`src/rtl/alu_seq_pkg.sv`:
```
// Shared definitions for the ALU op sequencer: opcodes, alu_ctl strobe indices, FSM states.
package alu_seq_pkg;

    localparam int CTL_W = 14;

    localparam int CTL_ADD   = 0;
    localparam int CTL_SUB   = 1;
    localparam int CTL_MUL   = 2;
    localparam int CTL_DIV   = 3;
    localparam int CTL_AND   = 4;
    localparam int CTL_OR    = 5;
    localparam int CTL_SHR   = 6;
    localparam int CTL_SHRA  = 7;
    localparam int CTL_SHL   = 8;
    localparam int CTL_ROR   = 9;
    localparam int CTL_ROL   = 10;
    localparam int CTL_NEG   = 11;
    localparam int CTL_NOT   = 12;
    localparam int CTL_INCPC = 13;

    localparam logic [4:0] OP_ADD   = 5'b00011;
    localparam logic [4:0] OP_SUB   = 5'b00100;
    localparam logic [4:0] OP_SHR   = 5'b00101;
    localparam logic [4:0] OP_SHRA  = 5'b00110;
    localparam logic [4:0] OP_SHL   = 5'b00111;
    localparam logic [4:0] OP_ROR   = 5'b01000;
    localparam logic [4:0] OP_ROL   = 5'b01001;
    localparam logic [4:0] OP_AND   = 5'b01010;
    localparam logic [4:0] OP_OR    = 5'b01011;
    localparam logic [4:0] OP_MUL   = 5'b01111;
    localparam logic [4:0] OP_DIV   = 5'b10000;
    localparam logic [4:0] OP_NEG   = 5'b10001;
    localparam logic [4:0] OP_NOT   = 5'b10010;
    localparam logic [4:0] OP_INCPC = 5'b11111;

    typedef enum logic [1:0] {
        ST_IDLE = 2'd0,
        ST_EXEC = 2'd1,
        ST_RESP = 2'd2
    } state_e;

endpackage

```
`src/rtl/alu_op_sequencer_if.sv`:
```
// Request/response handshake plus ALU-facing signals of the op sequencer.
interface alu_op_sequencer_if #(
    parameter int DATA_W = 32,
    parameter int OP_W   = 5
);
    logic                           req_valid;
    logic                           req_ready;
    logic [OP_W-1:0]                req_op;
    logic [DATA_W-1:0]              req_a;
    logic [DATA_W-1:0]              req_b;
    logic [DATA_W-1:0]              alu_A;
    logic [DATA_W-1:0]              alu_B;
    logic [alu_seq_pkg::CTL_W-1:0]  alu_ctl;
    logic [DATA_W-1:0]              alu_chigh;
    logic [DATA_W-1:0]              alu_clow;
    logic                           rsp_valid;
    logic                           rsp_ready;
    logic [DATA_W-1:0]              rsp_hi;
    logic [DATA_W-1:0]              rsp_lo;
    logic                           rsp_err;
    logic                           busy;

    modport slave (
        input  req_valid, req_op, req_a, req_b, alu_chigh, alu_clow, rsp_ready,
        output req_ready, alu_A, alu_B, alu_ctl, rsp_valid, rsp_hi, rsp_lo, rsp_err, busy
    );

    modport master (
        output req_valid, req_op, req_a, req_b, alu_chigh, alu_clow, rsp_ready,
        input  req_ready, alu_A, alu_B, alu_ctl, rsp_valid, rsp_hi, rsp_lo, rsp_err, busy
    );
endinterface

```
`src/rtl/alu_op_decoder.sv`:
```
// Combinational CPU opcode -> one-hot ALU strobe decoder with MUL/DIV flags and legality.
module alu_op_decoder
    import alu_seq_pkg::*;
#(
    parameter int OP_W = 5
) (
    input  logic [OP_W-1:0]  op,
    output logic [CTL_W-1:0] onehot,
    output logic             is_mul,
    output logic             is_div,
    output logic             legal
);

    always_comb begin
        onehot = '0;
        legal  = 1'b1;
        case (5'(op))
            OP_ADD:   onehot[CTL_ADD]   = 1'b1;
            OP_SUB:   onehot[CTL_SUB]   = 1'b1;
            OP_SHR:   onehot[CTL_SHR]   = 1'b1;
            OP_SHRA:  onehot[CTL_SHRA]  = 1'b1;
            OP_SHL:   onehot[CTL_SHL]   = 1'b1;
            OP_ROR:   onehot[CTL_ROR]   = 1'b1;
            OP_ROL:   onehot[CTL_ROL]   = 1'b1;
            OP_AND:   onehot[CTL_AND]   = 1'b1;
            OP_OR:    onehot[CTL_OR]    = 1'b1;
            OP_MUL:   onehot[CTL_MUL]   = 1'b1;
            OP_DIV:   onehot[CTL_DIV]   = 1'b1;
            OP_NEG:   onehot[CTL_NEG]   = 1'b1;
            OP_NOT:   onehot[CTL_NOT]   = 1'b1;
            OP_INCPC: onehot[CTL_INCPC] = 1'b1;
            default:  legal             = 1'b0;
        endcase
        is_mul = onehot[CTL_MUL];
        is_div = onehot[CTL_DIV];
    end

endmodule

```
`src/rtl/alu_op_sequencer.sv`:
```
// Multi-cycle controller in front of the combinational ALU: IDLE -> EXEC -> RESP.
// Optional ALU_DIV0_TRAP_EN: DIV by zero is reported as an error instead of being executed.
module alu_op_sequencer
    import alu_seq_pkg::*;
#(
    parameter int DATA_W     = 32,
    parameter int OP_W       = 5,
    parameter int MUL_CYCLES = 2,
    parameter int DIV_CYCLES = 32
) (
    input  logic               clock,
    input  logic               clear,
    alu_op_sequencer_if.slave  bus
);

    localparam int MAX_CYC = (MUL_CYCLES > DIV_CYCLES) ? MUL_CYCLES : DIV_CYCLES;
    localparam int CNT_W   = (MAX_CYC > 1) ? $clog2(MAX_CYC) : 1;

    state_e             state_q, state_d;
    logic [CNT_W-1:0]   cnt_q, cnt_d;
    logic [DATA_W-1:0]  a_q, a_d;
    logic [DATA_W-1:0]  b_q, b_d;
    logic [CTL_W-1:0]   ctl_q, ctl_d;
    logic               trap_q, trap_d;
    logic [DATA_W-1:0]  hi_q, hi_d;
    logic [DATA_W-1:0]  lo_q, lo_d;
    logic               err_q, err_d;
    logic               rsp_valid_q, rsp_valid_d;
    logic               req_ready_q, req_ready_d;
    logic               busy_q, busy_d;

    logic [CTL_W-1:0]   dec_onehot;
    logic               dec_is_mul;
    logic               dec_is_div;
    logic               dec_legal;
    logic               div0_trap;
    logic [CNT_W-1:0]   lat_m1;

    alu_op_decoder #(
        .OP_W (OP_W)
    ) u_dec (
        .op     (bus.req_op),
        .onehot (dec_onehot),
        .is_mul (dec_is_mul),
        .is_div (dec_is_div),
        .legal  (dec_legal)
    );

    always_comb begin
`ifdef ALU_DIV0_TRAP_EN
        div0_trap = dec_is_div && (bus.req_b == '0);
`else
        div0_trap = 1'b0;
`endif
        if (dec_is_mul)      lat_m1 = CNT_W'(MUL_CYCLES - 1);
        else if (dec_is_div) lat_m1 = CNT_W'(DIV_CYCLES - 1);
        else                 lat_m1 = '0;
    end

    // Illegal and trapped ops still spend one EXEC cycle, strobes off, so their
    // response appears one edge after accept just like a single-cycle op.
    always_comb begin
        state_d     = state_q;
        cnt_d       = cnt_q;
        a_d         = a_q;
        b_d         = b_q;
        ctl_d       = ctl_q;
        trap_d      = trap_q;
        hi_d        = hi_q;
        lo_d        = lo_q;
        err_d       = err_q;
        rsp_valid_d = rsp_valid_q;
        req_ready_d = req_ready_q;
        busy_d      = busy_q;
        case (state_q)
            ST_IDLE: begin
                if (bus.req_valid) begin
                    a_d         = bus.req_a;
                    b_d         = bus.req_b;
                    state_d     = ST_EXEC;
                    req_ready_d = 1'b0;
                    busy_d      = 1'b1;
                    if (dec_legal && !div0_trap) begin
                        cnt_d  = lat_m1;
                        ctl_d  = dec_onehot;
                        trap_d = 1'b0;
                    end else begin
                        cnt_d  = '0;
                        ctl_d  = '0;
                        trap_d = 1'b1;
                    end
                end
            end
            ST_EXEC: begin
                if (cnt_q != '0) begin
                    cnt_d = cnt_q - 1'b1;
                end else begin
                    ctl_d       = '0;
                    state_d     = ST_RESP;
                    rsp_valid_d = 1'b1;
                    err_d       = trap_q;
                    if (trap_q) begin
                        hi_d = '0;
                        lo_d = '0;
                    end else begin
                        lo_d = bus.alu_clow;
                        hi_d = (ctl_q[CTL_MUL] || ctl_q[CTL_DIV]) ? bus.alu_chigh : '0;
                    end
                end
            end
            ST_RESP: begin
                if (bus.rsp_ready) begin
                    state_d     = ST_IDLE;
                    rsp_valid_d = 1'b0;
                    req_ready_d = 1'b1;
                    busy_d      = 1'b0;
                end
            end
            default: begin
                state_d     = ST_IDLE;
                ctl_d       = '0;
                rsp_valid_d = 1'b0;
                req_ready_d = 1'b1;
                busy_d      = 1'b0;
            end
        endcase
    end

    always_ff @(posedge clock or negedge clear) begin
        if (!clear) begin
            state_q     <= ST_IDLE;
            cnt_q       <= '0;
            a_q         <= '0;
            b_q         <= '0;
            ctl_q       <= '0;
            trap_q      <= 1'b0;
            hi_q        <= '0;
            lo_q        <= '0;
            err_q       <= 1'b0;
            rsp_valid_q <= 1'b0;
            req_ready_q <= 1'b1;
            busy_q      <= 1'b0;
        end else begin
            state_q     <= state_d;
            cnt_q       <= cnt_d;
            a_q         <= a_d;
            b_q         <= b_d;
            ctl_q       <= ctl_d;
            trap_q      <= trap_d;
            hi_q        <= hi_d;
            lo_q        <= lo_d;
            err_q       <= err_d;
            rsp_valid_q <= rsp_valid_d;
            req_ready_q <= req_ready_d;
            busy_q      <= busy_d;
        end
    end

    assign bus.req_ready = req_ready_q;
    assign bus.alu_A     = a_q;
    assign bus.alu_B     = b_q;
    assign bus.alu_ctl   = ctl_q;
    assign bus.rsp_valid = rsp_valid_q;
    assign bus.rsp_hi    = hi_q;
    assign bus.rsp_lo    = lo_q;
    assign bus.rsp_err   = err_q;
    assign bus.busy      = busy_q;

endmodule

```
`src/flat_wrapper.sv`:
```
// flat-port wrapper written by rule: the top's interface ports become plain ports
module alu_op_sequencer_flat import alu_seq_pkg::*;
#(
    parameter int DATA_W     = 32,
    parameter int OP_W       = 5,
    parameter int MUL_CYCLES = 2,
    parameter int DIV_CYCLES = 32
)
  (clock, clear, bus_req_valid, bus_req_op, bus_req_a, bus_req_b, bus_alu_chigh, bus_alu_clow, bus_rsp_ready, bus_req_ready, bus_alu_A, bus_alu_B, bus_alu_ctl, bus_rsp_valid, bus_rsp_hi, bus_rsp_lo, bus_rsp_err, bus_busy);
  alu_op_sequencer_if #(.DATA_W(DATA_W), .OP_W(OP_W)) bus_i ();
  input  logic clock;
  input  logic clear;
  input wire logic [$bits(bus_i.req_valid)-1:0] bus_req_valid;
  input wire logic [$bits(bus_i.req_op)-1:0] bus_req_op;
  input wire logic [$bits(bus_i.req_a)-1:0] bus_req_a;
  input wire logic [$bits(bus_i.req_b)-1:0] bus_req_b;
  input wire logic [$bits(bus_i.alu_chigh)-1:0] bus_alu_chigh;
  input wire logic [$bits(bus_i.alu_clow)-1:0] bus_alu_clow;
  input wire logic [$bits(bus_i.rsp_ready)-1:0] bus_rsp_ready;
  output wire logic [$bits(bus_i.req_ready)-1:0] bus_req_ready;
  output wire logic [$bits(bus_i.alu_A)-1:0] bus_alu_A;
  output wire logic [$bits(bus_i.alu_B)-1:0] bus_alu_B;
  output wire logic [$bits(bus_i.alu_ctl)-1:0] bus_alu_ctl;
  output wire logic [$bits(bus_i.rsp_valid)-1:0] bus_rsp_valid;
  output wire logic [$bits(bus_i.rsp_hi)-1:0] bus_rsp_hi;
  output wire logic [$bits(bus_i.rsp_lo)-1:0] bus_rsp_lo;
  output wire logic [$bits(bus_i.rsp_err)-1:0] bus_rsp_err;
  output wire logic [$bits(bus_i.busy)-1:0] bus_busy;
  assign bus_i.req_valid = bus_req_valid;
  assign bus_i.req_op = bus_req_op;
  assign bus_i.req_a = bus_req_a;
  assign bus_i.req_b = bus_req_b;
  assign bus_i.alu_chigh = bus_alu_chigh;
  assign bus_i.alu_clow = bus_alu_clow;
  assign bus_i.rsp_ready = bus_rsp_ready;
  assign bus_req_ready = bus_i.req_ready;
  assign bus_alu_A = bus_i.alu_A;
  assign bus_alu_B = bus_i.alu_B;
  assign bus_alu_ctl = bus_i.alu_ctl;
  assign bus_rsp_valid = bus_i.rsp_valid;
  assign bus_rsp_hi = bus_i.rsp_hi;
  assign bus_rsp_lo = bus_i.rsp_lo;
  assign bus_rsp_err = bus_i.rsp_err;
  assign bus_busy = bus_i.busy;
  alu_op_sequencer #(.DATA_W(DATA_W), .OP_W(OP_W), .MUL_CYCLES(MUL_CYCLES), .DIV_CYCLES(DIV_CYCLES)) u_core (.clock(clock), .clear(clear), .bus(bus_i));
endmodule
```
`config.mk`:
```
export PLATFORM = ihp-sg13g2
export DESIGN_NAME = alu_op_sequencer_flat
export DESIGN_NICKNAME = d
export VERILOG_FILES = /design/src/rtl/alu_seq_pkg.sv /design/src/rtl/alu_op_sequencer_if.sv /design/src/rtl/alu_op_decoder.sv /design/src/rtl/alu_op_sequencer.sv /design/src/flat_wrapper.sv
export SDC_FILE = /design/constraint.sdc
export NUM_CORES = 1
export LEC_CHECK = 0
export BUFFER_PORTS_ARGS = -buffer_cell sg13g2_buf_2
export CAP_MARGIN = 10
export CORE_MARGIN = 18
export CORE_UTILIZATION = 32
export DETAILED_ROUTE_END_ITERATION = 10
export GPL_ROUTABILITY_DRIVEN = 1
export PLACE_DENSITY_LB_ADDON = 0.2
export SKIP_CTS_REPAIR_TIMING = 1
export SLEW_MARGIN = 20
export SYNTH_ARGS = -nofsm -noshare
export SYNTH_HDL_FRONTEND = slang
export SYNTH_SLANG_ARGS = --single-unit
```
`constraint.sdc`:
```
create_clock -name clock -period 1.47 [get_ports clock]
set_input_delay 0.147 -clock clock [delete_from_list [all_inputs] [get_ports clock]]
set_output_delay 0.147 -clock clock [all_outputs]
set_load 0.02 [all_outputs]
```
Yosys cells after proc, flatten, opt, wreduce, memory -nomap -nowiden
Cells that the tools add are included.
{"block": "classes", "n_shift": 0, "n_lt_le_gt_ge": 0, "n_addsub": 1, "div_mod_pow": 0, "n_bitwise": 4, "n_mux": 41, "n_eq_ne": 20, "n_reduce_logical": 12, "mul": 0}
{"op": "$mux 32", "n": 3}
{"op": "$mux 14", "n": 3}
{"op": "$pmux 14 s3", "n": 1}
{"op": "$eq 5x4->1 const B", "n": 5}
{"op": "$mux 5", "n": 5}
{"op": "$mux 1", "n": 21}
{"op": "$eq 5x3->1 const B", "n": 4}
{"op": "$eq 5x5->1 const B", "n": 4}
{"op": "$reduce_and 3->1", "n": 5}
{"op": "$reduce_or 14->1", "n": 1}
{"op": "$pmux 5 s2", "n": 1}
{"op": "$pmux 1 s3", "n": 3}
{"op": "$mux 2", "n": 3}
{"op": "$ne 2x2->1 const B", "n": 3}
{"op": "$pmux 2 s3", "n": 1}
{"op": "$eq 5x2->1 const B", "n": 1}
{"op": "$reduce_bool 5->1", "n": 1}
{"op": "$sub 5x1->5 const B", "n": 1}
{"op": "$not 1->1", "n": 4}
{"op": "$reduce_and 2->1", "n": 2}
{"op": "$eq 2x1->1 const B", "n": 1}
{"op": "$eq 2x2->1 const B", "n": 1}
{"op": "$logic_not 2->1", "n": 1}
{"op": "$ne 2x1->1 const B", "n": 1}
{"op": "2 further kinds", "n": 2}
{"block": "word_totals", "reg_bits": 154, "elab_cells": 90, "memories": 0, "latch_bits": 0, "output_inout_bits": 146, "romBits": 0, "in_bits": 137, "mem_bits_rw": 0}

Logic depth before layout (Yosys ltp)
{"block": "depth", "ltp_word": 7, "mapped_depth": 8, "depth_no_buf": 4}

Cells and area by module
Synthesis repeated with hierarchy kept, for this count alone.
{"block": "unflattened", "cells_unflattened": 568, "area_unflattened_um2": 11916.9}
{"module": "alu_op_sequencer", "area_per_inst_um2": 11623.0, "cells_each": 536, "n_inst": 1}
{"module": "alu_op_decoder", "area_per_inst_um2": 293.9, "cells_each": 32, "n_inst": 1}

Worst setup path before layout
No wires, ideal clock.
{"block": "synth_timing", "path_kind": "reg2reg", "start": "reg u_core.cnt_q[0]", "end": "reg u_core.ctl_q[10], in the netlist u_core.bus.alu_ctl[10]", "arrival_ns": 0.944, "required_ns": 1.347, "setup_slack_ns": 0.403, "setup_ns": 0.123, "path_buffers": 1, "path_stages_with_launch": 6, "period_less_slack_ns": 1.067, "path_cell_list": "dfrbpq_1 > nor4_2 > nand2b_1 > a21oi_2 > buf_8 > mux2_2"}
{"block": "synth_via", "elab_chain_cells": 3}
{"item": "from (decl)", "line_no": "alu_op_sequencer.sv:20", "rtl": "logic [CNT_W-1:0] cnt_q, cnt_d;"}
{"item": "from (signal assigned)", "line_no": "alu_op_sequencer.sv:145", "rtl": "cnt_q <= cnt_d;"}
{"item": "$reduce_bool 5->1", "line_no": "alu_op_sequencer.sv:95", "rtl": "if (cnt_q != '0) begin"}
{"item": "$ne 2x2->1 (no line)"}
{"item": "$reduce_and 3->1 (no line)"}
{"item": "to (signal assigned)", "line_no": "alu_op_sequencer.sv:148", "rtl": "ctl_q <= ctl_d;"}
{"item": "to (decl)", "line_no": "alu_op_sequencer.sv:23", "rtl": "logic [CTL_W-1:0] ctl_q, ctl_d;"}
Every way passes these cells.
A chain may end at the register's enable or synchronous reset.

Final worst setup path
{"block": "layout_timing", "start": "reg u_core.cnt_q[1]", "end": "reg u_core.lo_q[3], in the netlist u_core.bus.rsp_lo[3]"}
{"block": "layout_via", "elab_chain_cells": 3}
{"item": "$reduce_bool 5->1", "line_no": "alu_op_sequencer.sv:95"}
{"item": "$not 1->1 (no line)"}
{"item": "$reduce_and 2->1 (no line)"}
{"item": "to (signal assigned)", "line_no": "alu_op_sequencer.sv:151", "rtl": "lo_q <= lo_d;"}
{"item": "to (decl)", "line_no": "alu_op_sequencer.sv:26", "rtl": "logic [DATA_W-1:0] lo_q, lo_d;"}
Every way passes these cells.

==> qor.yml <==
routed-wl-metal3_mm: 13.7
rows: 50
hold_violations: 0
skew_ns: 0.00635
hpwl_mm: 23.3
die-area_mm2: 0.0523
io_pins: 283
synthDistinctLibCells: 25
routedWlPerCell_um: 29.4
slew_headroom: 0.852
cts-root-buf: "buf_8"
power_density_mw_per_mm2: 977
final_max_slew_viol_count: 0
htreeDepth: 5
grt_overflow: 0
clkTransAtPathRegs_ns: 0.03
critical_path_class: "reg -> reg"
vias: 5654
grt_max_degree: 17
die_x_um: 229
nNetsFinal: 1196
numCtsBuffers: 49
violations: "fanout limit"
groute.usage.overall: 0.0722
syn-num-nets: 688
timing.final.crit_period_ns: 1.31
wl_metal4_um: 271
antenna-diode-count: 0
netlist_area_mm2: 0.0119
well_tap_count: 0
io_buffers: 282
drt_iter0_markers: 230
gp_congestion: 0.534
drc: 0
syn_inst: 551
synth_ff_type: "dfrbpq_1"
ir_drop_mv: 23.7
clock_latency_ns: 0.37
p_total_uw: 17900
worstHoldPathType: "in -> reg"
maxCapViolations: 0
drt_pre_antenna_iters: 4
p_leak_uw: 1.30
wl_mm: 31.2
start_kind: "flop"
drv_fanout: 1
crit_path_end_kind: "flop"
yosysWarnings: 1
period_share: 0.894
syn2layout_area_growth_pct: 54.2
antenna_found_initial: 0
ys_seq_area_frac: 0.635
vias_per_cell: 5.32
setup_viol: 0
required_ns: 1.70
postRouteAntennaNets: 0
grt_first_pass_wirelength_mm: 42.0
fp.dieH_um: 229
grt_pass1_vias: 5592
cts_tree: "done"
synth.avg_cell_area_um2: 21.5
clk_path_buf_depth: 3
status: "finished, violations left"
crit_fanout: 8
tns_ns: 0
layout-drive-gt1-share: 0.350
ys_ff_latch: 154
metal2_length_mm: 17.2
core_area_mm2: 0.0363
cts.sinks: 154
start_util: 0.327
worst_slew_pin_slew_ns: 0.370
worstPathArrival_ns: 1.55
fill_cells: 1967
fmax_mhz: 761
grt_setup_unrepaired: "false"
## cell families after synthesis
group           count (synthesis)  share of synthesized area
simple gates                  183                      0.126
flops                         154                      0.635
compound gates                 92                     0.0718
mux                            78                      0.121
buf+inv                        44                     0.0457
## Yosys cell counts (4+ instances only)
library cell,number,area share
buf_2,9,0.0069
buf_1,9,0.0055
nor3_1,5,0.0038
o21ai_1,78,0.060
nand2b_1,39,0.030
a21oi_1,10,0.0076
buf_8,9,0.018
buf_4,10,0.012
nor2b_1,5,0.0038
mux2_1,66,0.10
inv_1,7,0.0032
nand3b_1,4,0.0043
dfrbpq_1,154,0.64
mux2_2,12,0.020
nor2_1,13,0.0079
nand2_1,106,0.065
## stage by stage
stage	cell area [µm²]	hold slack, ns	std cells	setup slack, ns	utilization
6_report	18300	0.0357	1063	0.156	0.504
2_1_floorplan	11900	0.244	551	0.403	-
3_5_place_dp	14700	0.276	879	0.133	0.404
3_3_place_gp	14700	0.271	879	0.198	0.404
4_1_cts	16200	-0.0796	934	0.140	0.446
5_1_grt	18300	0.0375	1063	0.0274	0.504
## where the power goes
part	switching [µW]	total, µW	internal, µW
Combinational	2440	4670	2230
Clock	1470	4710	3240
Sequential	586	8510	7920
Total	4500	17900	13400
## metal layers
metal / global-route usage / part of all wire / vias up
Metal1: - / - / 2999
Metal2: 0.172 / 0.55 / 2615
Metal3: 0.122 / 0.44 / 40
Metal4: 0 / 0.0087 / 0
Metal5: 0 / 0 / -
## cell usage in the layout (no fill, tap or decap), drive strengths merged
| cell | count |
|---|---|
| or2 | 4 |
| a22oi | 1 |
| nand3 | 3 |
| buf | 414 |
| nor2b | 6 |
| nand2b | 39 |
| a21oi | 12 |
| dfrbpq | 154 |
| nor4 | 3 |
| a221oi | 1 |
| mux2 | 78 |
| inv | 13 |
| nand3b | 4 |
| dlygate4sd3 | 129 |
| nor2 | 13 |
| o21ai | 78 |
| nand2 | 106 |
| nor3 | 5 |
## state kept, by name (all words and copies together), names as in the netlist
name and count:
u_core.state_q 2, u_core.bus.rsp_lo 32, u_core.bus.req_ready 1, u_core.bus.busy 1
u_core.bus.rsp_hi 32, u_core.bus.rsp_err 1, u_core.bus.alu_ctl 14, u_core.cnt_q 5
u_core.bus.alu_A 32, u_core.bus.alu_B 32, u_core.bus.rsp_valid 1, u_core.trap_q 1
## worst max-delay path, cell delays in order, from the launching register on
cell      delay, ns
dfrbpq_1       0.22
nor4_2         0.27
nand3b_1       0.17
buf_4          0.13
buf_1          0.13
buf_1          0.16
o21ai_1        0.11
## cell type report
type,instances,area (µm²),area share
Clock buffer,49,1500,0.0822
Inverter,7,38.1,0.00208
Clock inverter,6,32.7,0.00178
Multi-Input combinational cell,353,3780,0.207
Sequential cell,154,7540,0.412
Timing Repair Buffer,494,5400,0.295
## final timing paths
kind	slack (ns)	from	cells past startpoint	end
setup / recovery	0.16	u_core.cnt_q[1]$_DFFE_PN0P_	6	u_core.bus.rsp_lo[3]$_DFFE_PN0P_
hold / removal	0.04	bus_req_valid	3	u_core.bus.busy$_DFFE_PN0P_
setup reg to reg	0.16	u_core.cnt_q[1]$_DFFE_PN0P_	6	u_core.bus.rsp_lo[3]$_DFFE_PN0P_
hold reg to reg	0.28	u_core.bus.rsp_hi[21]$_DFFE_PN0P_	2	u_core.bus.rsp_hi[21]$_DFFE_PN0P_
max in group asynchronous	0.88	clear	3	u_core.bus.alu_A[13]$_DFFE_PN0P_
min in group asynchronous	0.08	clear	1	u_core.bus.alu_A[10]$_DFFE_PN0P_
No activity file was read; power rests on OpenSTA's default activity.
